$ cat src/rtl/iou_pkg.sv
// Shared IOU definitions: IO bus address map, sequencer FSM states, service classes.
package iou_pkg;

  localparam logic [7:0] ADDR_LED      = 8'h00;
  localparam logic [7:0] ADDR_SWT      = 8'h04;
  localparam logic [7:0] ADDR_SEG_RDY  = 8'h08;
  localparam logic [7:0] ADDR_SEG_DATA = 8'h0C;
  localparam logic [7:0] ADDR_SWX_VLD  = 8'h10;
  localparam logic [7:0] ADDR_SWX_DATA = 8'h14;
  localparam logic [7:0] ADDR_CNT      = 8'h18;

  typedef enum logic [2:0] {
    ST_IDLE,
    ST_POLL_SEG,
    ST_GAP_SEG,
    ST_WRITE_SEG,
    ST_POLL_SW,
    ST_GAP_SW,
    ST_READ_SW,
    ST_DONE_SW
  } state_e;

  typedef enum logic {
    SRV_OUT = 1'b0,
    SRV_IN  = 1'b1
  } srv_e;

endpackage

$ cat src/rtl/iou_seq_ctrl_if.sv
// IOU IO bus: the sequencer drives address/strobes, the IOU returns read data combinationally.
interface iou_seq_ctrl_if;
  logic [7:0]  io_addr;
  logic [31:0] io_dout;
  logic        io_we;
  logic        io_rd;
  logic [31:0] io_din;

  modport master (output io_addr, io_dout, io_we, io_rd, input io_din);
  modport slave  (input io_addr, io_dout, io_we, io_rd, output io_din);
endinterface

$ cat src/rtl/sync_fifo.sv
// Single-clock FIFO with occupancy count; DEPTH must be a power of 2 so pointers wrap freely.
module sync_fifo #(
  parameter int WIDTH = 32,
  parameter int DEPTH = 4
) (
  input  logic                     clk,
  input  logic                     rstn,
  input  logic                     push,
  input  logic                     pop,
  input  logic [WIDTH-1:0]         din,
  output logic [WIDTH-1:0]         dout,
  output logic                     full,
  output logic                     empty,
  output logic [$clog2(DEPTH):0]   count
);
  localparam int AW = $clog2(DEPTH);

  logic [WIDTH-1:0] mem_q [DEPTH];
  logic [AW-1:0]    wr_ptr_q, wr_ptr_d, rd_ptr_q, rd_ptr_d;
  logic [AW:0]      cnt_q, cnt_d;
  logic             do_push, do_pop;

  assign full    = (cnt_q == (AW+1)'(DEPTH));
  assign empty   = (cnt_q == '0);
  assign count   = cnt_q;
  assign dout    = mem_q[rd_ptr_q];
  assign do_push = push & ~full;
  assign do_pop  = pop & ~empty;

  always_comb begin
    wr_ptr_d = wr_ptr_q + AW'(do_push);
    rd_ptr_d = rd_ptr_q + AW'(do_pop);
    cnt_d    = cnt_q + (AW+1)'(do_push) - (AW+1)'(do_pop);
  end

  always_ff @(posedge clk or negedge rstn) begin
    if (!rstn) begin
      wr_ptr_q <= '0;
      rd_ptr_q <= '0;
      cnt_q    <= '0;
    end else begin
      wr_ptr_q <= wr_ptr_d;
      rd_ptr_q <= rd_ptr_d;
      cnt_q    <= cnt_d;
    end
  end

  // storage needs no reset; occupancy is tracked by cnt_q
  always_ff @(posedge clk) begin
    if (do_push) mem_q[wr_ptr_q] <= din;
  end
endmodule

$ cat src/rtl/iou_seq_ctrl.sv
// IO bus master standing in for the CPU: prints queued words to the 7-seg display and
// fetches switch-entered words, round-robin between the two job classes.
module iou_seq_ctrl import iou_pkg::*; #(
  parameter int DEPTH    = 4,
  parameter int POLL_GAP = 16
) (
  input  logic          clk,
  input  logic          rstn,
  input  logic          out_valid,
  input  logic [31:0]   out_data,
  output logic          out_ready,
  input  logic          in_req,
  output logic          in_pend,
  output logic          in_valid,
  output logic [31:0]   in_data,
  output logic          busy,
  iou_seq_ctrl_if.master io
);
  localparam int GW = (POLL_GAP > 1) ? $clog2(POLL_GAP) : 1;

  state_e              state_q, state_d;
  srv_e                last_q, last_d;
  logic [GW-1:0]       gap_q, gap_d;
  logic                in_pend_q, in_pend_d;
  logic [31:0]         in_data_q, in_data_d;
  logic                in_valid_q, in_valid_d;
  logic [7:0]          addr_q, addr_d;
  logic [31:0]         dout_q, dout_d;
  logic                we_q, we_d, rd_q, rd_d;

  logic                fifo_pop, fifo_full, fifo_empty;
  logic [31:0]         fifo_head;
  logic [$clog2(DEPTH):0] fifo_cnt;

  sync_fifo #(.WIDTH(32), .DEPTH(DEPTH)) u_fifo (
    .clk   (clk),
    .rstn  (rstn),
    .push  (out_valid),
    .pop   (fifo_pop),
    .din   (out_data),
    .dout  (fifo_head),
    .full  (fifo_full),
    .empty (fifo_empty),
    .count (fifo_cnt)
  );

  always_comb begin
    state_d  = state_q;
    last_d   = last_q;
    gap_d    = gap_q;
    fifo_pop = 1'b0;
    case (state_q)
      ST_IDLE: begin
        // both classes waiting: alternate against whoever was served last
        if (!fifo_empty && in_pend_q)
          state_d = (last_q == SRV_OUT) ? ST_POLL_SW : ST_POLL_SEG;
        else if (!fifo_empty) state_d = ST_POLL_SEG;
        else if (in_pend_q)   state_d = ST_POLL_SW;
      end
      ST_POLL_SEG: begin
        if (io.io_din[0])       state_d = ST_WRITE_SEG;
        else if (POLL_GAP == 0) state_d = ST_POLL_SEG;
        else begin
          state_d = ST_GAP_SEG;
          gap_d   = '0;
        end
      end
      ST_GAP_SEG: begin
        if (gap_q == GW'(POLL_GAP - 1)) state_d = ST_POLL_SEG;
        else                            gap_d   = gap_q + GW'(1);
      end
      ST_WRITE_SEG: begin
        fifo_pop = 1'b1;
        last_d   = SRV_OUT;
        state_d  = ST_IDLE;
      end
      ST_POLL_SW: begin
        if (io.io_din[0])       state_d = ST_READ_SW;
        else if (POLL_GAP == 0) state_d = ST_POLL_SW;
        else begin
          state_d = ST_GAP_SW;
          gap_d   = '0;
        end
      end
      ST_GAP_SW: begin
        if (gap_q == GW'(POLL_GAP - 1)) state_d = ST_POLL_SW;
        else                            gap_d   = gap_q + GW'(1);
      end
      ST_READ_SW: state_d = ST_DONE_SW;
      ST_DONE_SW: begin
        last_d  = SRV_IN;
        state_d = ST_IDLE;
      end
      default: state_d = ST_IDLE;
    endcase
  end

  // bus outputs are decoded from the next state so they are clean flops aligned with the state
  always_comb begin
    addr_d     = ADDR_LED;
    dout_d     = '0;
    we_d       = 1'b0;
    rd_d       = 1'b0;
    in_valid_d = (state_d == ST_DONE_SW);
    case (state_d)
      ST_POLL_SEG:  begin addr_d = ADDR_SEG_RDY;  rd_d = 1'b1; end
      ST_WRITE_SEG: begin addr_d = ADDR_SEG_DATA; we_d = 1'b1; dout_d = fifo_head; end
      ST_POLL_SW:   begin addr_d = ADDR_SWX_VLD;  rd_d = 1'b1; end
      ST_READ_SW:   begin addr_d = ADDR_SWX_DATA; rd_d = 1'b1; end
      default: ;
    endcase
    in_pend_d = in_pend_q ? (state_q != ST_DONE_SW) : in_req;
    in_data_d = (state_q == ST_READ_SW) ? io.io_din : in_data_q;
  end

  always_ff @(posedge clk or negedge rstn) begin
    if (!rstn) begin
      state_q    <= ST_IDLE;
      last_q     <= SRV_IN;
      gap_q      <= '0;
      in_pend_q  <= 1'b0;
      in_data_q  <= '0;
      in_valid_q <= 1'b0;
      addr_q     <= '0;
      dout_q     <= '0;
      we_q       <= 1'b0;
      rd_q       <= 1'b0;
    end else begin
      state_q    <= state_d;
      last_q     <= last_d;
      gap_q      <= gap_d;
      in_pend_q  <= in_pend_d;
      in_data_q  <= in_data_d;
      in_valid_q <= in_valid_d;
      addr_q     <= addr_d;
      dout_q     <= dout_d;
      we_q       <= we_d;
      rd_q       <= rd_d;
    end
  end

  assign out_ready  = ~fifo_full;
  assign in_pend    = in_pend_q;
  assign in_valid   = in_valid_q;
  assign in_data    = in_data_q;
  assign busy       = (state_q != ST_IDLE) | (fifo_cnt != '0) | in_pend_q;
  assign io.io_addr = addr_q;
  assign io.io_dout = dout_q;
  assign io.io_we   = we_q;
  assign io.io_rd   = rd_q;
endmodule
$ cat src/flat_wrapper.sv
// flat-port wrapper written by rule: the top's interface ports become plain ports
module iou_seq_ctrl_flat import iou_pkg::*;
#(
  parameter int DEPTH    = 4,
  parameter int POLL_GAP = 16
)
  (clk, rstn, out_valid, out_data, out_ready, in_req, in_pend, in_valid, in_data, busy, io_io_addr, io_io_dout, io_io_we, io_io_rd, io_io_din);
  iou_seq_ctrl_if io_i ();
  input  logic clk;
  input  logic rstn;
  input  logic out_valid;
  input  logic [31:0] out_data;
  output logic out_ready;
  input  logic in_req;
  output logic in_pend;
  output logic in_valid;
  output logic [31:0] in_data;
  output logic busy;
  output wire logic [$bits(io_i.io_addr)-1:0] io_io_addr;
  output wire logic [$bits(io_i.io_dout)-1:0] io_io_dout;
  output wire logic [$bits(io_i.io_we)-1:0] io_io_we;
  output wire logic [$bits(io_i.io_rd)-1:0] io_io_rd;
  input wire logic [$bits(io_i.io_din)-1:0] io_io_din;
  assign io_io_addr = io_i.io_addr;
  assign io_io_dout = io_i.io_dout;
  assign io_io_we = io_i.io_we;
  assign io_io_rd = io_i.io_rd;
  assign io_i.io_din = io_io_din;
  iou_seq_ctrl #(.DEPTH(DEPTH), .POLL_GAP(POLL_GAP)) u_core (.clk(clk), .rstn(rstn), .out_valid(out_valid), .out_data(out_data), .out_ready(out_ready), .in_req(in_req), .in_pend(in_pend), .in_valid(in_valid), .in_data(in_data), .busy(busy), .io(io_i));
endmodule
$ cat config.mk
export PLATFORM = asap7
export DESIGN_NAME = iou_seq_ctrl_flat
export DESIGN_NICKNAME = d
export VERILOG_FILES = /design/src/rtl/iou_pkg.sv /design/src/rtl/iou_seq_ctrl_if.sv /design/src/rtl/sync_fifo.sv /design/src/rtl/iou_seq_ctrl.sv /design/src/flat_wrapper.sv
export SDC_FILE = /design/constraint.sdc
export NUM_CORES = 1
export LEC_CHECK = 0
export BUFFER_PORTS_ARGS = -buffer_cell BUFx3_ASAP7_75t_R
export CAP_MARGIN = 20
export CORE_UTILIZATION = 63
export CORNER = BC
export CTS_CLUSTER_SIZE = 12
export DETAILED_ROUTE_END_ITERATION = 10
export PLACE_DENSITY_LB_ADDON = 0.08
export SKIP_LAST_GASP = 1
export SLEW_MARGIN = 20
export SYNTH_ARGS = -nofsm -noshare
export SYNTH_HDL_FRONTEND = slang
export SYNTH_SLANG_ARGS = --single-unit
$ cat constraint.sdc
# times in ps, capacitances in fF
create_clock -name clk -period 410 [get_ports clk]
set_input_delay 0 -clock clk [delete_from_list [all_inputs] [get_ports clk]]
set_output_delay 0 -clock clk [all_outputs]
set_load 1 [all_outputs]
==> impl_metrics.yaml, run 1 <==
critical_path:
  crit_path_max_fanout: 33
  required_ps: 467
  cp.arrival_ps: 354
  path_class: "reg2reg"
  critPathCaptureType: "flip-flop"
  timing.rr.end: "u_core.in_data[7]"
  start_kind: "flip-flop"
  reg2reg_from: "u_core.state_q[0]"
  critPathLaunch: "u_core.state_q[0]"
  crit_chain: "INVx2 -> OR3x1 -> BUFx3 -> INVx2 -> AND2x2 -> BUFx2 -> AO21x1 -> BUFx2"
  reg2reg_slack_ps: 113
  cp_slowest_cell: "DFFASRHQNx1"
  worst-r2r-cell-count: 8
  crit_path_max_incr_delay_ps: 70
outcome:
  status: "complete, no violations"
cts:
  cts_root_buffer: "BUFx4"
  cts_buffers: 24
  clk_pin_slew_ps: 13
  postCtsSetupBuffers: 0
  clock-sinks: 214
  clk_path_buf_depth: 3
  cts_max_level: 1
  clk_latency_ps: 70
  cts_tree: "done"
route:
  drcViolationCount: 0
  via_count: 11943
  routedWlPerCell_um: 2.04
  detail-route-antenna-nets: 0
  dr.pass1.iters: 4
  drt-initial-drc-count: 417
  drt-vias-per-instance: 6.79
  wirelength_mm: 3.59
sta:
  finalCriticalPeriod_ps: 297
  max_freq_mhz: 3370
  worst_pin_slew_ps: 265
  tns_ps: 0
  slew_headroom_pct: 17.2
  fin_crit_sh_pct: 72.4
  setup_viol: 0
  rsz0062_at_grt: "false"
  drv_slew: 0
  hold_viol_final: 0
  skew_ps: 5.16
hold_path:
  min_from: "io_io_din[31]"
  whs_endpoint: "u_core.in_data[31]"
  hp-class: "in2reg"
  holdPathStages: 7
floorplan:
  start_util_pct: 64.3
  die_area_um2: 283
  core_area_um2: 215
  die_x_um: 16.8
  dieHeight_um: 16.8
  fp-row-count: 54
  io_pins: 146
synthesis:
  yosysSeqAreaShare_pct: 50.6
  yosysWarningCount: 1
  yosysTopAreaCellShare_pct: 27.0
  synth_comb_area_leader: "compound AO/OA/AOI/OAI gates"
  synthXorXnorAreaFrac_pct: 1.04
  synth_fa_ha_area_share_pct: 0.148
  syn_avg_cell_area_um2: 0.130
  synth_cells: 1066
  ys_types: 29
  synth_compound_area_share_pct: 19.3
  yosys-top-cells-area: "DFFHQNx1 (27%), DFFASRHQNx1 (24%), AO21x1 (10%)"
  yosysTopAreaCell: "DFFHQNx1"
  syn-cell-area_um2: 138
  ys_seq_elements: 214
  synth-simple-area-share_pct: 17.6
grt:
  grt_overflow_total: 0
  first_global_vias: 10247
  grt_pass1_wl_mm: 5.00
  grt_max_degree: 130
  grt_usage_pct: 13.3
run:
  maxCapViolations: 0
cells_and_area:
  nNetsFinal: 1702
  syn2layout_area_growth_pct: 34.7
  fin_util_pct: 86.6
  nFillCells: 828
  final_cell_mix: "BUFx2 (388), INVx1 (214), AO21x1 (160)"
  antennaDiodeCount: 0
  layout_commonest_cell: "BUFx2"
  design_area_um2: 186
  drive_above_1_share_pct: 44.5
place:
  dp_hpwl_mm: 1.62
  place_area_um2: 153
  gp_congestion: 0.549
  port_buffers: 140
power_and_ir_drop:
  p_leak_nw: 106
  powerDensity_mw_per_mm2: 22100
  peakVddDrop_v: 0.00873
## kinds of logic (layout without fill, tap and decap cells)
group	count (synthesis)	in the layout
fa+ha+maj	1	1
simple gates	272	272
other cells	2	91
xor+xnor	9	9
compound gates	274	274
buf+inv	294	789
flops	214	214
## worst max path at each step
stage / to / slack (ps) / cells past startpoint
detailed placement: u_core.u_fifo.mem_q[1][28] / 155 / 5
global placement: u_core.in_data[3] / 158 / 6
global route: u_core.in_data[11] / 111 / 8
floorplan: u_core.u_fifo.count[2] / 174 / 8
CTS: u_core.in_data[3] / 131 / 8
finish: u_core.in_data[7] / 113 / 8
## sequential cells by signal, summed over array words and instances, names as in the netlist, 2 cells and up
| register | flops |
|---|---|
| u_core.u_fifo.count | 3 |
| u_core.io.io_addr | 3 |
| u_core.gap_q | 4 |
| u_core.state_q | 3 |
| u_core.u_fifo.wr_ptr_q | 2 |
| u_core.u_fifo.mem_q | 128 |
| u_core.in_data | 32 |
| u_core.io.io_dout | 32 |
| u_core.u_fifo.rd_ptr_q | 2 |
## where the power goes
| group | switching [mW] | leakage (nW) | internal, mW |
|---|---|---|---|
| clock | 0.276 | 4.70 | 0.336 |
| combinational | 0.938 | 71.6 | 1.05 |
| sequential | 0.195 | 29.5 | 1.32 |
| total | 1.41 | 106 | 2.70 |
## synthesized netlist by cell type
master	number
INVx1	213
NAND3x1	4
NOR3x1	1
BUFx4f	1
OA211x2	69
AO32x1	5
OR3x1	3
BUFx3	14
AND3x1	138
INVx2	2
DFFASRHQNx1	86
AND5x1	1
OR2x2	6
TIEHIx1	1
BUFx6f	1
BUFx2	63
OA21x2	40
OR4x1	3
DFFHQNx1	128
NAND2x1	75
TIELOx1	1
AND4x1	1
OR3x2	1
AO21x1	160
AND2x2	34
FAx1	1
NOR2x1	5
XNOR2x2	6
XOR2x2	3
## area by class of cell
class                      instances  area [µm²]  area share [%]
sequential                       214        69.9            37.6
multi-input combinational        556        52.6            28.3
timing repair buffer             531        41.2            22.2
inverter                         215        9.45            5.08
clock buffer                      41        5.70            3.06
tie                               91        3.98            2.14
tap                              108        3.15            1.69
clock inverter                     2      0.0875          0.0470
## worst max-delay path: cells and delay by family (launching register included)
kind / cells / cell delay, ps
compound gates: 1 / 12
flops: 1 / 70
simple gates: 2 / 50
buf+inv: 5 / 128
## layer usage
| layer | wire length [µm] | vias up | track usage (%) |
|---|---|---|---|
| M5 | 116 | 0 | 2.65 |
| M1 | - | 4469 | - |
| M2 | 1130 | 6213 | 30.7 |
| M4 | 506 | 139 | 2.77 |
| M6 | 0 | 0 | 0 |
| M3 | 1840 | 1122 | 28.8 |
| M7 | 0 | - | 0 |
## what timing repair did
action,4_1_cts,5_1_grt
gates resized for setup,0,0
hold buffers,278,100
hold endpoints to repair,260,60
## stage by stage
stage	power, mW	cells	setup slack [ps]	hold WS [ps]
2_1_floorplan	2.92	1155	174	-25.8
3_3_place_gp	3.15	1336	158	15.7
3_5_place_dp	3.17	1337	155	14.8
4_1_cts	3.95	1658	131	-47.8
5_1_grt	4.22	1758	111	-0.697
6_report	4.11	1758	113	2.21
Note: power is estimated with default switching activity, not from simulation.
==> run 2, diff against run 1 <==
ABC_AREA = 1   (was not set)
CORE_UTILIZATION = 52   (was 63)
clock period = 252 ps   (was 410 ps; I/O delays follow)
==> impl_metrics.yaml, run 2 <==
outcome:
  status: "complete, no violations"
sta:
  setup_ws_ps: 26.9
  tns_ps: 0
  finalCriticalPeriod_ps: 225
  fin_crit_sh_pct: 89.3
  hold_viol_final: 0
  setup_viol: 0
  max_freq_mhz: 4440
  drv_slew: 0
  skew_ps: 3.76
  slew_headroom_pct: 54.7
  hold_ws_ps: 2.10
  rsz0062_at_grt: "false"
  worst_pin_slew_ps: 145
floorplan:
  dieHeight_um: 18.0
  die_x_um: 18.0
  fp-row-count: 59
  die_area_um2: 325
  core_area_um2: 255
  io_pins: 146
  start_util_pct: 52.5
cts:
  cts_max_level: 1
  cts_root_buffer: "BUFx4"
  clk_latency_ps: 70
  cts_hold_buffers: 263
  cts_tree: "done"
  cts_resized: 0
  clock-sinks: 214
  clk_pin_slew_ps: 13
  postCtsSetupBuffers: 0
  cts_buffers: 25
  clk_path_buf_depth: 3
critical_path:
  critPathCaptureType: "flip-flop"
  worst-r2r-cell-count: 8
  path_class: "reg2reg"
  path_buf_inv: 2
  cpLargestDelayFamily: "simple AND/OR/NAND/NOR gates"
  start_kind: "flip-flop"
  timing.rr.end: "u_core.u_fifo.mem_q[2][14]"
  reg2reg_slack_ps: 27
  cpMostUsedCell: "NAND2x2"
  cp.arrival_ps: 288
  crit_path_max_fanout: 33
  crit_chain: "AND2x4 -> NAND2x2 -> NAND2x2 -> NOR3x2 -> BUFx6f -> NOR2x1 -> AO21x1 -> BUFx2"
  reg2reg_from: "u_core.u_fifo.count[1]"
  crit_path_max_incr_delay_ps: 44
  cp_slowest_cell: "DFFASRHQNx1"
  required_ps: 315
cells_and_area:
  largest_register: "u_core.u_fifo.mem_q"
  fin_util_pct: 72.9
  final_cell_mix: "BUFx2 (392), AO21x1 (292), BUFx3 (160)"
  largest_reg_flops: 128
  antennaDiodeCount: 0
  syn2layout_area_growth_pct: 38.8
  layout_commonest_cell: "BUFx2"
  drive_above_1_share_pct: 41.8
  nNetsFinal: 1626
route:
  dr.pass1.iters: 4
  via_count: 10562
  wirelength_mm: 2.97
  routedWlPerCell_um: 1.75
  wl_m2_mm: 1.09
  drt-vias-per-instance: 6.24
  drt-initial-drc-count: 209
  detail-route-antenna-nets: 0
  top_layer_used: "M5"
  wl_m4_um: 313
  drcViolationCount: 0
  dr_wl_m3_mm: 1.49
synthesis:
  async_reset_ff_share_pct: 40.2
  synth-main-ff-cell: "DFFHQNx1"
  yosys-top-cells-area: "DFFHQNx1 (28%), DFFASRHQNx1 (24%), AO21x1 (19%)"
  synth_cells: 946
  synth_commonest_cells: "AO21x1 (292), NOR2x1 (146), DFFHQNx1 (128)"
  yosysWarningCount: 1
  ys_seq_elements: 214
  ys_types: 30
  synth_most_common_cell: "AO21x1"
  yosysTopAreaCell: "DFFHQNx1"
  yosysTopAreaCellShare_pct: 27.9
  syn_avg_cell_area_um2: 0.141
  yosysSeqAreaShare_pct: 52.3
  syn-cell-area_um2: 134
hold_path:
  holdPathStages: 7
  hp-class: "in2reg"
  whs_endpoint: "u_core.in_data[10]"
  min_from: "io_io_din[10]"
grt:
  grt_overflow_total: 0
  grt_usage_pct: 9.89
  first_global_vias: 9233
  grt_pass1_wl_mm: 4.35
  grt_max_degree: 67
place:
  pre_cts_ws_ps: 31.7
  port_buffers: 140
  gp_congestion: 0.541
  dp_hpwl_mm: 1.60
power_and_ir_drop:
  peakVddDrop_v: 0.0147
  p_leak_nw: 98.9
  powerDensity_mw_per_mm2: 37400
  total_power_mw: 6.95
run:
  maxCapViolations: 0
==> run 2: cell count changes after synthesis, moves of 10 or more <==
| cell | change |
|---|---|
| AND3x1 | -138 |
| AO21x1 | +132 |
| AOI21x1 | +35 |
| BUFx2 | -20 |
| INVx1 | -119 |
| NAND2x1 | -53 |
| NOR2x1 | +141 |
| OA211x2 | -69 |
| OA21x2 | -40 |
| OAI21x1 | +10 |
==> run 2: power breakdown <==
| part | leakage, nW | internal, mW | switching, mW | total, mW |
|---|---|---|---|---|
| Combinational | 64.8 | 1.78 | 1.58 | 3.37 |
| Sequential | 29.2 | 2.20 | 0.357 | 2.56 |
| Clock | 4.94 | 0.569 | 0.450 | 1.02 |
| Total | 98.9 | 4.56 | 2.39 | 6.95 |
==> run 2: routing by layer <==
| metal | global-route usage [%] | up-vias |
|---|---|---|
| M1 | - | 4177 |
| M2 | 23.0 | 5641 |
| M3 | 20.9 | 640 |
| M4 | 2.30 | 104 |
| M5 | 2.08 | 0 |
| M6 | 0 | 0 |
| M7 | 0 | - |
==> run 2: layout make-up <==
class                   instances  area (µm²)
tie cells                      91        3.98
clock inverters                 2       0.146
repair buffers                555        43.5
clock buffers                  43        5.92
flip-flops and latches        214        69.9
multi-input cells             573        54.3
inverters                      97        4.33
well taps                     118        3.44
fillers                      1235        69.1
==> run 2: cells by family after synthesis <==
logic type | count (synthesis) | synth area share [%]
buf+inv | 157 | 7.01
fa+ha+maj | 1 | 0.153
other cells | 2 | 0.0654
flops | 214 | 52.3
simple gates | 222 | 15.9
xor+xnor | 11 | 1.32
compound gates | 339 | 23.3
==> run 2: per-stage QoR <==
stage / instances / cell area [µm²]
floorplan: 1035 / 138
global placement: 1261 / 151
detailed placement: 1261 / 151
CTS: 1569 / 177
global route: 1693 / 186
finish: 1693 / 186
==> run 2: worst max path at each step <==
stage	cells after the start	startpoint	end
2_1_floorplan	8	u_core.u_fifo.count[1]	u_core.u_fifo.count[2]
3_3_place_gp	8	u_core.state_q[1]	u_core.u_fifo.count[2]
3_5_place_dp	8	u_core.state_q[1]	u_core.u_fifo.count[2]
4_1_cts	8	u_core.state_q[1]	u_core.u_fifo.count[2]
5_1_grt	8	u_core.state_q[1]	u_core.u_fifo.count[2]
6_report	8	u_core.u_fifo.count[1]	u_core.u_fifo.mem_q[2][14]
==> run 2: worst register-to-register path, delay by kind of cell (launching register included) <==
kind | cells | stage delay [ps]
flops | 1 | 44
simple gates | 5 | 113
compound gates | 1 | 17
buf+inv | 2 | 44
==> run 3, diff against run 2 <==
PLACE_DENSITY = 0.78   (was not set)
PLACE_DENSITY_LB_ADDON = not set   (was 0.08)
==> impl_metrics.yaml, run 3 (synthesis gave the netlist of run 2 again) <==
outcome:
  status: "complete, no violations"
cts:
  clk_path_buf_depth: 3
  clk_latency_ps: 72
  cts_resized: 0
  clk_pin_slew_ps: 13
  cts_buffers: 25
  cts_max_level: 1
  cts_root_buffer: "BUFx4"
  clock-sinks: 214
  cts_tree: "done"
place:
  port_buffers: 140
  dp_cells: 1262
  gp_congestion: 0.522
  dp_hpwl_mm: 1.59
cells_and_area:
  largest_register: "u_core.u_fifo.mem_q"
  multi_input_area_um2: 54.3
  antennaDiodeCount: 0
  nNetsFinal: 1640
  nFillCells: 1136
  final_cell_mix: "BUFx2 (410), AO21x1 (292), BUFx3 (160)"
  layout_commonest_cell: "BUFx2"
  largest_reg_flops: 128
  syn2layout_area_growth_pct: 39.7
  regArea_um2: 69.9
  layoutNonFillerInstCount: 1708
  drive_above_1_share_pct: 42.4
grt:
  grt_max_degree: 67
  grt_overflow_total: 0
  grt_pass1_wl_mm: 4.52
  first_global_vias: 9582
  grt_usage_pct: 10.3
critical_path:
  reg2reg_slack_ps: 25
  cp.arrival_ps: 293
  start_kind: "flip-flop"
  timing.rr.end: "u_core.u_fifo.mem_q[2][20]"
  reg2reg_from: "u_core.u_fifo.count[1]"
  crit_path_max_fanout: 64
  critPathCaptureType: "flip-flop"
  path_class: "reg2reg"
  worst-r2r-cell-count: 8
  required_ps: 318
  critPathLaunch: "u_core.u_fifo.count[1]"
route:
  wirelength_mm: 3.16
  wl_m4_um: 343
  via_count: 10793
  routedWlPerCell_um: 1.85
  detail-route-antenna-nets: 0
  wl_m2_mm: 1.13
  drt-initial-drc-count: 170
  drt-vias-per-instance: 6.32
  drcViolationCount: 0
  dr.pass1.iters: 4
  dr_wl_m3_mm: 1.62
power_and_ir_drop:
  p_leak_nw: 99.7
  peakVddDrop_v: 0.0129
  p_sw_share_pct: 34.5
  switching_power_mw: 2.43
  p_int_mw: 4.60
  seqPwrFrac_pct: 36.6
  combPwrFrac_pct: 48.5
  clkPwrFrac_pct: 14.9
  powerDensity_mw_per_mm2: 37600
sta:
  fin_crit_sh_pct: 90.1
  tns_ps: 0
  skew_ps: 5.38
  slew_headroom_pct: 51.8
  hold_viol_final: 0
  max_freq_mhz: 4400
  hold_ws_ps: 3.32
  setup_viol: 0
  drv_slew: 0
  rsz0062_at_grt: "false"
  worst_pin_slew_ps: 154
  finalCriticalPeriod_ps: 227
run:
  maxCapViolations: 0
floorplan:
  core_area_um2: 255
  io_pins: 146
  start_util_pct: 52.5
  fp-row-count: 59
  die_x_um: 18.0
  die_area_um2: 325
  dieHeight_um: 18.0
hold_path:
  whs_endpoint: "u_core.u_fifo.mem_q[1][7]"
  min_from: "out_data[7]"
  holdPathStages: 7
  hp-class: "in2reg"
-- run 3: cell count changes in the layout (fill, tap and decap cells not counted), sizes merged --
| cell | change |
|---|---|
| BUF | +15 |
-- run 3: area by class of cell --
type	instances	area share [%]
Tie cell	91	2.13
Inverter	97	2.32
Multi-Input combinational cell	573	29.1
Timing Repair Buffer	569	23.8
Clock buffer	44	3.28
Clock inverter	2	0.0781
Tap cell	118	1.84
Sequential cell	214	37.4
-- run 3: how the worst max path moves through the flow --
stage                                       to  cells after the start
global route        u_core.u_fifo.mem_q[2][20]                      8
global placement        u_core.u_fifo.count[2]                      8
detailed placement      u_core.u_fifo.count[2]                      8
CTS                     u_core.u_fifo.count[2]                      8
finish              u_core.u_fifo.mem_q[2][20]                      8
floorplan               u_core.u_fifo.count[2]                      8
-- run 3: repair_timing --
action,CTS,global route
setup buffers,0,0
hold endpoints to repair,266,107
hold buffers,264,136
endpoints found under the setup margin,0,0
-- run 3: worst max-delay path: stages (launching register included) --
cell,delay [ps]
DFFASRHQNx1,45
AND2x4,20
NAND2x2,15
NAND2x2,18
NOR3x2,10
BUFx6f,30
NOR2x1,18
AO21x1,19
BUFx2,14
-- run 3: power groups by stage --
| stage | combinational [mW] | sequential, mW | clock, mW |
|---|---|---|---|
| final | 3.41 | 2.57 | 1.05 |
| after global routing | 3.55 | 2.60 | 1.10 |
| after CTS | 3.29 | 2.56 | 1.05 |
| after detailed placement | 2.96 | 2.59 | 0 |
| after global placement | 2.94 | 2.59 | 0 |
| after floorplan | 2.52 | 2.57 | 0 |
-- run 3: layer usage --
metal	GRT usage [%]	part of all wire, %	up-vias
M6	0	0	0
M5	1.92	2.2	0
M3	21.7	51	714
M2	24.4	36	5793
M7	0	0	-
M1	-	-	4206
M4	2.16	11	80
-- run 3: metrics by stage --
step / util (%) / area, µm² / setup slack (ps) / power [mW]
finish: 73.3 / 187 / 24.9 / 7.03
global route: 73.3 / 187 / 15.7 / 7.24
CTS: 69.5 / 177 / 28.6 / 6.90
detailed placement: 59.4 / 151 / 31.3 / 5.56
global placement: 59.4 / 151 / 34.8 / 5.53
floorplan: - / 138 / 19.6 / 5.09
